## config.mk

```make
export PLATFORM = asap7
export DESIGN_NAME = fpu_scoreboard
export DESIGN_NICKNAME = d
export VERILOG_FILES = /design/src/rtl/fpu_pkg.sv /design/src/rtl/fpu_sb_entry.sv /design/src/rtl/fpu_scoreboard.sv
export SDC_FILE = /design/constraint.sdc
export NUM_CORES = 1
export LEC_CHECK = 0
export BUFFER_PORTS_ARGS = -buffer_cell BUFx4_ASAP7_75t_R
export CAP_MARGIN = 20
export CELL_PAD_IN_SITES_DETAIL_PLACEMENT = 0
export CELL_PAD_IN_SITES_GLOBAL_PLACEMENT = 1
export CORE_UTILIZATION = 45
export CORNER = BC
export CTS_CLUSTER_SIZE = 25
export DETAILED_ROUTE_END_ITERATION = 7
export PLACE_DENSITY_LB_ADDON = 0.1
export SYNTH_ARGS = -nofsm -noshare
export SYNTH_HDL_FRONTEND = slang
export SYNTH_SLANG_ARGS = --single-unit
export TNS_END_PERCENT = 5
```

## constraint.sdc

```tcl
# times in ps, capacitances in fF
create_clock -name clk -period 370 [get_ports clk]
set_input_delay 55.5 -clock clk [delete_from_list [all_inputs] [get_ports clk]]
set_output_delay 55.5 -clock clk [all_outputs]
set_load 3 [all_outputs]
```

## src/rtl/fpu_pkg.sv

```systemverilog
// rtl/fpu_pkg.sv - shared FP register-file sizing, op latencies and decode helpers
package fpu_pkg;

  localparam int NREG      = 32;
  localparam int LAT_W     = 3;
  localparam int REG_IDX_W = 5;

  // Cycles from issue to writeback for each FP unit
  localparam int FADD_LAT  = 3;
  localparam int FMUL_LAT  = 4;
  localparam int FDIV_LAT  = 7;
  localparam int FSQRT_LAT = 6;

  typedef enum logic [2:0] {
    OP_FADD,
    OP_FMUL,
    OP_FDIV,
    OP_FSQRT,
    OP_FSTORE
  } fp_op_e;

  // Latency that decode drives onto issue_lat for a given op
  function automatic logic [LAT_W-1:0] op_lat(input fp_op_e op);
    case (op)
      OP_FADD:  op_lat = LAT_W'(FADD_LAT);
      OP_FMUL:  op_lat = LAT_W'(FMUL_LAT);
      OP_FDIV:  op_lat = LAT_W'(FDIV_LAT);
      OP_FSQRT: op_lat = LAT_W'(FSQRT_LAT);
      default:  op_lat = '0;
    endcase
  endfunction

  // Stores read FP registers but never write one
  function automatic logic op_writes_rd(input fp_op_e op);
    op_writes_rd = (op != OP_FSTORE);
  endfunction

endpackage

```

## src/rtl/fpu_sb_entry.sv

```systemverilog
// rtl/fpu_sb_entry.sv - per-register writeback countdown with load, freeze and flush
module fpu_sb_entry
  import fpu_pkg::*;
#(
  parameter int W = LAT_W
) (
  input  logic         clk,
  input  logic         rst,
  input  logic         freeze,
  input  logic         flush,
  input  logic         load,
  input  logic [W-1:0] load_val,
  output logic [W-1:0] cnt,
  output logic         busy
);

  // Countdown: flush clears, freeze holds, a new issue reloads, otherwise drain to zero
  always_ff @(posedge clk or posedge rst) begin
    if (rst) begin
      cnt <= '0;
    end else if (flush) begin
      cnt <= '0;
    end else if (!freeze) begin
      if (load) begin
        cnt <= load_val;
      end else if (cnt != '0) begin
        cnt <= cnt - 1'b1;
      end
    end
  end

  assign busy = (cnt != '0);

endmodule

```

## src/rtl/fpu_scoreboard.sv

```systemverilog
// rtl/fpu_scoreboard.sv - FP register scoreboard raising RAW/WAW hazards at decode
module fpu_scoreboard
  import fpu_pkg::*;
#(
  parameter int NREG     = fpu_pkg::NREG,
  parameter int LAT_W    = fpu_pkg::LAT_W,
  parameter int NSRC     = 3,
  parameter int FWD_DIST = 1
) (
  input  logic                   clk,
  input  logic                   rst,
  input  logic [NSRC*5-1:0]      src_idx,
  input  logic [NSRC-1:0]        src_use,
  input  logic                   issue_valid,
  input  logic                   issue_regwrite,
  input  logic [4:0]             issue_rd,
  input  logic [LAT_W-1:0]       issue_lat,
  input  logic                   freeze,
  input  logic                   flush,
  output logic                   hazard,
  output logic                   issue_fire,
  output logic [NREG-1:0]        busy
);

  localparam logic [LAT_W-1:0] FWD_CNT = LAT_W'(FWD_DIST);
  localparam int               IDX_SPAN = 1 << REG_IDX_W;

  logic [LAT_W-1:0] cnt     [NREG];
  logic [LAT_W-1:0] cnt_ext [IDX_SPAN];
  logic [NREG-1:0]  load;
  logic             load_en;
  logic             raw_hz;
  logic             waw_hz;

  // Indices beyond the tracked register count read as idle
  for (genvar r = 0; r < IDX_SPAN; r++) begin : g_ext
    if (r < NREG) begin : g_trk
      assign cnt_ext[r] = cnt[r];
    end else begin : g_idle
      assign cnt_ext[r] = '0;
    end
  end

  assign load_en = issue_fire & issue_regwrite & (issue_lat != '0);

  for (genvar r = 0; r < NREG; r++) begin : g_entry
    assign load[r] = load_en & (issue_rd == REG_IDX_W'(r));

    fpu_sb_entry #(
      .W (LAT_W)
    ) u_entry (
      .clk      (clk),
      .rst      (rst),
      .freeze   (freeze),
      .flush    (flush),
      .load     (load[r]),
      .load_val (issue_lat),
      .cnt      (cnt[r]),
      .busy     (busy[r])
    );
  end

  // A used source whose producer is further out than the bypass window must wait
  always_comb begin
    raw_hz = 1'b0;
    for (int i = 0; i < NSRC; i++) begin
      if (src_use[i] && (cnt_ext[src_idx[i*REG_IDX_W +: REG_IDX_W]] > FWD_CNT)) begin
        raw_hz = 1'b1;
      end
    end
  end

  // A new write must not land before an older in-flight write to the same register
  assign waw_hz = issue_regwrite & (cnt_ext[issue_rd] > issue_lat);

  assign hazard     = issue_valid & (raw_hz | waw_hz) & ~flush;
  assign issue_fire = issue_valid & ~hazard & ~freeze & ~flush;

endmodule

```

==> impl_metrics.ini, run 1 <==
[status]
status = complete, but fails checks
violations = negative setup slack

[clock_network]
clk_latency_ps = 53
clock_path_buffers = 2
cts.root.buffer_cell = BUFx4
cts_tree = built
cts_buffers = 9
htreeDepth = 3
path_clk_slew_ps = 23
cts.sinks = 96

[worst_setup_path]
setup.worst_path.end_class = register
reg2reg_depth = 15
cp-start-kind = register
required_ps = 408
worstSetupPathType = reg -> reg
critical_path_arrival_ps = 411
path_max_fanout = 12

[hold_path]
hold_path_class = in -> async

[floorplan]
core_um2 = 320
dieArea_um2 = 402
chipWidth_um = 20.1
placementRows = 66
die_h_um = 20.1
initial_core_util_pct = 45.8
num_io_pins = 66

[sta]
worst_clock_skew_ps = 5.47
final.setup.worst_slack_ps = -2.70
rsz0062_at_grt = true
finalCritPeriodShare_pct = 101
slew_viol_final = 0
fin_crit_ps = 373
max_freq_mhz = 2680
tightest_slew_ps = 171
setup_viol = 5
finalHoldViolCount = 0
fin_setup_tns_ps = -9.97
slew_headroom_pct = 46.7

[place]
pre_cts_slack_ps = 1.30
gp_congestion = 0.629
place_hpwl_um = 3620
placedInstanceArea_um2 = 157
portBuffers = 65

[finish]
area_growth_syn_to_layout_pct = 9.50
stdcell_area_um2 = 161
regMostFlops = g_entry.u_entry.cnt
layout.nets = 1411
largest_register_ffs = 96
final_core_util_pct = 50.1
reg_top3 = g_entry.u_entry.cnt x96
diodes = 0
drive_gt1_share_pct = 28.8

[global_route]
grt_pass1_wl_um = 7000
grt_max_degree = 63
grt_pass1_vias = 11235
grt.overflow.total = 0
grt_use_total_pct = 14.3

[power]
power_density_nw_per_um2 = 4630
power_leakage_nw = 95.8
ir_drop_v = 0.00179

[drt]
routed_wl_um = 4930
first_iter_violations = 508
dr_total_vias = 13465
drc_errors = 0
wl_per_cell_um = 3.25
first_pass_iters = 4
routed_via_density = 8.88
ant_nets = 0

[logic_synthesis]
ys.flop_type = DFFASRHQNx1
ys_async_sr_fraction_pct = 100
synth_seq_cells = 96
ys_seq_area_share_pct = 24.8
syn_area_um2 = 147
ys_warn_count = 1
synth.avg_cell_area_um2 = 0.116
netlist_instances = 1267
yosysUniqueCellTypes = 40

[job]
maxCapViolCount = 0
==> Yosys cell counts (all sizes together) (2+ instances only) <==
library cell	count	area [um2]
OR4	58	5.92
NOR2	143	12.6
OAI21	6	0.700
NAND2	91	7.96
BUF	138	10.9
AO21	82	7.19
AOI211	2	0.350
OA33	2	0.292
OAI22	11	1.60
AO211	12	2.80
AND3	91	7.98
OA211	69	8.05
AND5	19	2.22
AND2	64	5.60
AO32	2	0.233
OA31	11	2.41
INV	110	4.83
AO221	66	9.62
OR5	8	0.933
OR3	63	5.54
AND4	48	4.90
OR2	26	2.36
OA21	42	4.29
AO31	2	0.467
DFFASRHQN	96	36.4
==> per-stage QoR <==
| step | hold WS, ps | power (W) | std cells |
|---|---|---|---|
| floorplan | 55.9 | 0.000418 | 1362 |
| global placement | 61.8 | 0.000464 | 1489 |
| detailed placement | 61.9 | 0.000464 | 1489 |
| CTS | 27.9 | 0.000740 | 1515 |
| global route | 26.4 | 0.000763 | 1516 |
| finish | 28.7 | 0.000744 | 1516 |
==> cell families after synthesis <==
group,Yosys count,share of synthesized area (%)
other cells,1,0.0298
buf+inv,248,10.7
compound gates,310,26.2
flops,96,24.8
simple gates,612,38.3
==> repair_timing <==
item                       in CTS  in global routing
setup buffers                  11                  1
pin swaps                       8                 15
resized for setup               1                  4
setup endpoints to repair       2                 34
cloned                          0                  0
hold buffers                    0                  0
==> worst paths after layout <==
check	startpoint	endpoint	slack [ps]
max reg2reg	g_entry[23].u_entry.cnt[1]	g_entry[21].u_entry.cnt[2]	-3
min reg2reg	g_entry[4].u_entry.cnt[0]	g_entry[4].u_entry.cnt[1]	62
max in group asynchronous	rst	g_entry[25].u_entry.cnt[0]	233
min in group clk	issue_lat[0]	g_entry[24].u_entry.cnt[0]	30
max	g_entry[23].u_entry.cnt[1]	g_entry[21].u_entry.cnt[2]	-3
min	rst	g_entry[17].u_entry.cnt[2]	29
==> cells in the final DEF, fill, tap and decap left out, drive strengths merged <==
| cell type | Yosys | layout |
|---|---|---|
| BUF | 138 | 158 |
| NOR2 | 143 | 143 |
| INV | 110 | 112 |
| DFFASRHQN | 96 | 96 |
| TIEHI | 1 | 96 |
| NAND2 | 91 | 91 |
| AND3 | 91 | 91 |
| AO21 | 82 | 82 |
| OA211 | 69 | 69 |
| AO221 | 66 | 66 |
| AND2 | 64 | 64 |
| OR3 | 63 | 63 |
| OR4 | 58 | 58 |
| AND4 | 48 | 48 |
| OA21 | 42 | 42 |
| OR2 | 26 | 26 |
| AND5 | 19 | 19 |
| AO211 | 12 | 12 |
| OAI22 | 11 | 11 |
| OA31 | 11 | 11 |
| OR5 | 8 | 8 |
| OAI21 | 6 | 6 |
| AO31 | 2 | 2 |
| AOI211 | 2 | 2 |
| OA33 | 2 | 2 |
| AO32 | 2 | 2 |
| OA22 | 1 | 1 |
| AOI21 | 1 | 1 |
| AO33 | 1 | 1 |
| NOR3 | 1 | 1 |
==> power by group <==
group          internal [W]  total [W]  switching, W
registers          0.000209   0.000209   0.000000510
clock network      0.000135   0.000279      0.000145
logic             0.0000928   0.000255      0.000163
==> critical path: stages, from the launching register on <==
cell	delay (ps)
DFFASRHQNx1	59
BUFx3	22
NAND2x1	7
OA211x2	26
OA21x2	17
OR4x1	28
AO33x2	28
AND3x2	15
OR3x2	29
BUFx3	19
BUFx3	15
BUFx6f	16
NOR2x1	11
BUFx3	24
AND3x1	21
OA21x2	15
==> per-layer routing <==
metal	track usage (%)	wire length (um)	vias up
M1	-	-	4694
M2	34.7	1870	7630
M3	29.2	2430	1066
M4	3.40	547	71
M5	2.24	78	4
M6	0	3	0
M7	0	0	-
==> final cells by class <==
class | instances | area (um2)
Fill cell | 1831 | 160
Multi-Input combinational cell | 922 | 94.6
Sequential cell | 96 | 36.4
Timing Repair Buffer | 144 | 14.7
Inverter | 110 | 4.84
Tie cell | 96 | 4.20
Tap cell | 132 | 3.85
Clock buffer | 14 | 1.91
Clock inverter | 2 | 0.190
No activity file was read; power rests on OpenSTA's default activity.
==> run 2, diff against run 1 <==
Settings changed: CORE_UTILIZATION 45 to 50, CTS_BUF_LIST from default to BUFx2_ASAP7_75t_R, REMOVE_ABC_BUFFERS from default to 1.
==> impl_metrics.ini, run 2 (same netlist as run 1, synthesis figures left out) <==
[clock_network]
hold_buffers = 0
cts_buffers = 9
htreeDepth = 3
cts_tree = built
clock_path_buffers = 2
path_clk_slew_ps = 38
clk_latency_ps = 55
cts.root.buffer_cell = BUFx2
cts.sinks = 96

[drt]
wirelength_m2_um = 1770
wl_m4_um = 617
wl_per_cell_um = 3.16
routed_wl_um = 4750
routed_via_density = 8.98
wl_m3_um = 2260
ant_nets = 0
first_pass_iters = 6
first_iter_violations = 538
dr_total_vias = 13498
drc_errors = 0

[floorplan]
dieArea_um2 = 366
num_io_pins = 66
initial_core_util_pct = 50.5
core_um2 = 290
die_h_um = 19.1
chipWidth_um = 19.1
placementRows = 63

[place]
portBuffers = 65
gp_congestion = 0.643
place_hpwl_um = 3410

[worst_setup_path]
critPathLaunch = g_entry[23].u_entry.cnt[2]
required_ps = 315
reg2reg_depth = 13
cp-start-kind = register
timing.rr.end = g_entry[11].u_entry.cnt[1]
ff2ff_setup_slack_ps = 2
slowest_delay_ps = 55
critical_path_arrival_ps = 329
setup.worst_path.end_class = output pin
worstSetupPathType = reg -> out
slowest_stage = DFFASRHQNx1
path_max_fanout = 3
reg2reg_from = g_entry[23].u_entry.cnt[2]
cp_cell_sequence = BUFx3 > NAND2x1 > OA211x2 > OA21x2 > OR4x1 > AO33x2 > AND3x4 > OR3x2 > BUFx6f > AND3x1 > BUFx4f

[finish]
diodes = 0
seq_area_um2 = 36.4
final_cell_mix = NOR2x1 (141), INVx1 (108), DFFASRHQNx1 (96), TIEHIx1 (96), NAND2x1 (91)
layout.nets = 1404
n_fill_cell = 1699
multi_input_area_um2 = 94.7
area_growth_syn_to_layout_pct = 8.29
mostFrequentLayoutCell = NOR2x1
largest_register_ffs = 96
regMostFlops = g_entry.u_entry.cnt
drive_gt1_share_pct = 28.4
reg_top3 = g_entry.u_entry.cnt x96

[power]
switching_share_pct = 46.8
seq_power_share_pct = 31.9
power_density_nw_per_um2 = 4130
power_frac_clock_pct = 28.6
power_leakage_nw = 93.0
cell_internal_pwr_w = 0.000349
ir_drop_v = 0.00180
switching_power_w = 0.000307
p_comb_share_pct = 39.5

[sta]
max_freq_mhz = 2600
fin_crit_ps = 385
slew_headroom_pct = 47.7
slew_viol_final = 0
tightest_slew_ps = 167
finalCritPeriodShare_pct = 104
worst_clock_skew_ps = 6.14
finalHoldViolCount = 0
rsz0062_at_grt = true
fin_setup_tns_ps = -25.2
final.setup.worst_slack_ps = -15.0
setup_viol = 2
hold_slack_ps = 23.7

[global_route]
grt_pass1_vias = 11467
grt_use_total_pct = 15.4
grt_pass1_wl_um = 6870
grt.overflow.total = 0
grt_max_degree = 63

[status]
violations = negative setup slack
status = complete, but fails checks

[job]
maxCapViolCount = 0

[hold_path]
hold_path_depth = 2
holdPathEnd = g_entry[24].u_entry.cnt[0]
min_from = issue_lat[0]
hold_path_class = in -> reg
==> run 2: layout make-up <==
type	instances	share of cell area, %
multi-input combinational	922	59.6
sequential	96	22.9
timing repair buffer	137	8.77
inverter	110	3.05
tie	96	2.64
tap	126	2.31
clock buffer	11	0.505
clock inverter	5	0.193
==> run 2: routing by layer <==
metal | share of wire, % | vias to the layer above | GRT usage, %
M1 | - | 4680 | -
M2 | 37 | 7525 | 38.0
M3 | 48 | 1194 | 30.5
M4 | 13 | 99 | 3.77
M5 | 2.1 | 0 | 2.74
M6 | 0 | 0 | 0
M7 | 0 | - | 0
==> run 2: power by group through the flow <==
stage / Clock [W] / Combinational, W / Sequential [W]
finish: 0.000188 / 0.000259 / 0.000209
global route: 0.000200 / 0.000267 / 0.000209
CTS: 0.000189 / 0.000256 / 0.000209
detailed placement: 0 / 0.000250 / 0.000216
global placement: 0 / 0.000249 / 0.000216
floorplan: 0 / 0.000141 / 0.000216
==> run 2: through the flow <==
step	cell area, um2	utilization (%)	worst slack, ps	total power [W]	instances
3_5_place_dp	156	53.8	1.16	0.000466	1471
2_1_floorplan	140	-	-56.4	0.000357	1224
6_report	159	54.7	-15.0	0.000656	1503
3_3_place_gp	156	53.8	2.04	0.000466	1471
4_1_cts	159	54.7	-14.5	0.000655	1503
5_1_grt	159	54.7	-25.2	0.000677	1503
==> run 2: repair_timing <==
action | CTS | global route
setup buffers | 16 | 0
endpoints found under the setup margin | 2 | 5
pin swaps | 6 | 0
resized for setup | 7 | 0
gates cloned | 0 | 0
==> run 2: worst max path at each step <==
stage / cells past startpoint / slack [ps] / end
after floorplan: 10 / -56 / g_entry[19].u_entry.cnt[1]
after global placement: 12 / 2 / hazard
after detailed placement: 14 / 1 / g_entry[12].u_entry.cnt[1]
after CTS: 11 / -15 / hazard
after global routing: 11 / -25 / hazard
final: 11 / -15 / hazard
==> run 2: critical path: cells and delay by family (launching register included) <==
kind | cells | cell delay (ps)
compound gates | 3 | 75
buf+inv | 3 | 51
flops | 1 | 55
simple gates | 5 | 91
==> run 3, diff against run 2 <==
==> constraint.sdc (replaced) <==
# times in ps, capacitances in fF
create_clock -name clk -period 370 [get_ports clk]
set_input_delay 55.5 -clock clk [delete_from_list [all_inputs] [get_ports clk]]
set_output_delay 55.5 -clock clk [all_outputs]
set_load 5 [all_outputs]
==> impl_metrics.ini, run 3 (same netlist as run 1, synthesis figures left out) <==
[drt]
routed_via_density = 8.90
first_iter_violations = 471
first_pass_iters = 4
wirelength_m2_um = 1730
wl_m3_um = 2270
ant_nets = 0
wl_per_cell_um = 3.09
wl_m4_um = 641
dr_total_vias = 13587
drc_errors = 0
routed_wl_um = 4720

[power]
power_density_nw_per_um2 = 4120
seq_power_share_pct = 31.5
power_frac_clock_pct = 29.0
cell_internal_pwr_w = 0.000348
switching_power_w = 0.000316
switching_share_pct = 47.5
finalPower_w = 0.000664
ir_drop_v = 0.00214
p_comb_share_pct = 39.5
power_leakage_nw = 97.4

[sta]
worst_clock_skew_ps = 6.32
slew_viol_final = 0
finalHoldViolCount = 0
fin_crit_ps = 384
rsz0062_at_grt = true
slew_headroom_pct = 44.2
final.setup.worst_slack_ps = -13.8
tightest_slew_ps = 179
finalCritPeriodShare_pct = 104
max_freq_mhz = 2610
hold_slack_ps = 12.5
setup_viol = 2

[finish]
final_cell_mix = NOR2x1 (141), INVx1 (108), DFFASRHQNx1 (96), TIEHIx1 (96), NAND2x1 (91)
regMostFlops = g_entry.u_entry.cnt
largest_register_ffs = 96
mostFrequentLayoutCell = NOR2x1
reg_top3 = g_entry.u_entry.cnt x96
area_growth_syn_to_layout_pct = 9.94
layout.nets = 1428
drive_gt1_share_pct = 29.6
diodes = 0

[floorplan]
chipWidth_um = 19.1
core_um2 = 290
dieArea_um2 = 366
placementRows = 63
die_h_um = 19.1
num_io_pins = 66
initial_core_util_pct = 50.5

[place]
place_hpwl_um = 3380
gp_congestion = 0.638
portBuffers = 65

[clock_network]
clock_path_buffers = 2
cts_tree = built
path_clk_slew_ps = 38
htreeDepth = 3
cts.root.buffer_cell = BUFx2
hold_buffers = 0
clk_latency_ps = 56
cts.sinks = 96
cts_buffers = 9

[worst_setup_path]
required_ps = 315
path_max_fanout = 3
ff2ff_setup_slack_ps = 7
critical_path_arrival_ps = 328
reg2reg_from = g_entry[23].u_entry.cnt[2]
reg2reg_depth = 13
timing.rr.end = g_entry[9].u_entry.cnt[1]
cp-start-kind = register
setup.worst_path.end_class = output pin
worstSetupPathType = reg -> out

[global_route]
grt_max_degree = 72
grt_use_total_pct = 15.3
grt.overflow.total = 0
grt_pass1_vias = 11288
grt_pass1_wl_um = 6820

[status]
status = complete, but fails checks
violations = negative setup slack

[hold_path]
hold_path_class = in -> async

[job]
maxCapViolCount = 0
-- run 3: changes by cell type in the layout (fill, tap and decap cells not counted), sizes merged --
cell | before | now
BUF | 148 | 170
INV | 115 | 117
-- run 3: worst max-delay path: stages, from the launching register on --
cell and delay [ps]:
DFFASRHQNx1 57, BUFx3 21, AND3x1 21, AO211x2 19, OA211x2 19, OA33x2 19
AOI21x1 9, OR4x1 31, OR3x2 32, BUFx6f 15, AND3x1 13, BUFx6f 14
-- run 3: final cells by class --
type	count	area (um2)
fillers	1703	129
multi-input cells	922	94.7
flip-flops and latches	96	36.4
repair buffers	161	16.3
inverters	110	4.84
tie cells	96	4.20
well taps	126	3.67
clock buffers	9	0.656
clock inverters	7	0.496
-- run 3: metrics by stage --
| stage | TNS, ps | worst slack, ps | instances | utilization [%] | area [um2] |
|---|---|---|---|---|---|
| 6_report | -24.2 | -13.8 | 1527 | 55.6 | 161 |
| 3_5_place_dp | -6.46 | -3.26 | 1471 | 53.8 | 156 |
| 2_1_floorplan | -1723 | -56.4 | 1224 | - | 140 |
| 4_1_cts | -25.0 | -14.4 | 1516 | 55.2 | 160 |
| 5_1_grt | -40.3 | -22.0 | 1527 | 55.6 | 161 |
| 3_3_place_gp | -2.15 | -2.15 | 1471 | 53.8 | 156 |
-- run 3: power groups by stage --
stage | combinational, W | clock (W) | sequential (W)
floorplan | 0.000141 | 0 | 0.000216
global placement | 0.000251 | 0 | 0.000216
detailed placement | 0.000251 | 0 | 0.000216
CTS | 0.000257 | 0.000192 | 0.000209
global route | 0.000270 | 0.000201 | 0.000209
finish | 0.000262 | 0.000193 | 0.000209
-- run 3: repair_timing --
item	in CTS	in global routing
endpoints found under the setup margin	2	2
setup buffers	29	11
cloned	0	0
gates resized for setup	7	0
pin swaps	9	1
-- run 3: layer usage --
layer  up-vias  GRT usage, %  share of wire, %
M1        4728             -                 -
M2        7540          37.4                37
M3        1224          30.6                48
M4          85          3.93                14
M5           6          2.33               1.6
M6           4             0             0.064
M7           -             0              0.13
-- run 3: how the worst max path moves through the flow --
| stage | from | end | slack, ps | cells past startpoint |
|---|---|---|---|---|
| 2_1_floorplan | g_entry[18].u_entry.cnt[1] | g_entry[19].u_entry.cnt[1] | -56 | 10 |
| 3_3_place_gp | issue_rd[0] | hazard | -2 | 12 |
| 3_5_place_dp | issue_rd[1] | hazard | -3 | 12 |
| 4_1_cts | g_entry[23].u_entry.cnt[2] | hazard | -14 | 11 |
| 5_1_grt | g_entry[27].u_entry.cnt[1] | hazard | -22 | 11 |
| 6_report | g_entry[23].u_entry.cnt[2] | hazard | -14 | 11 |
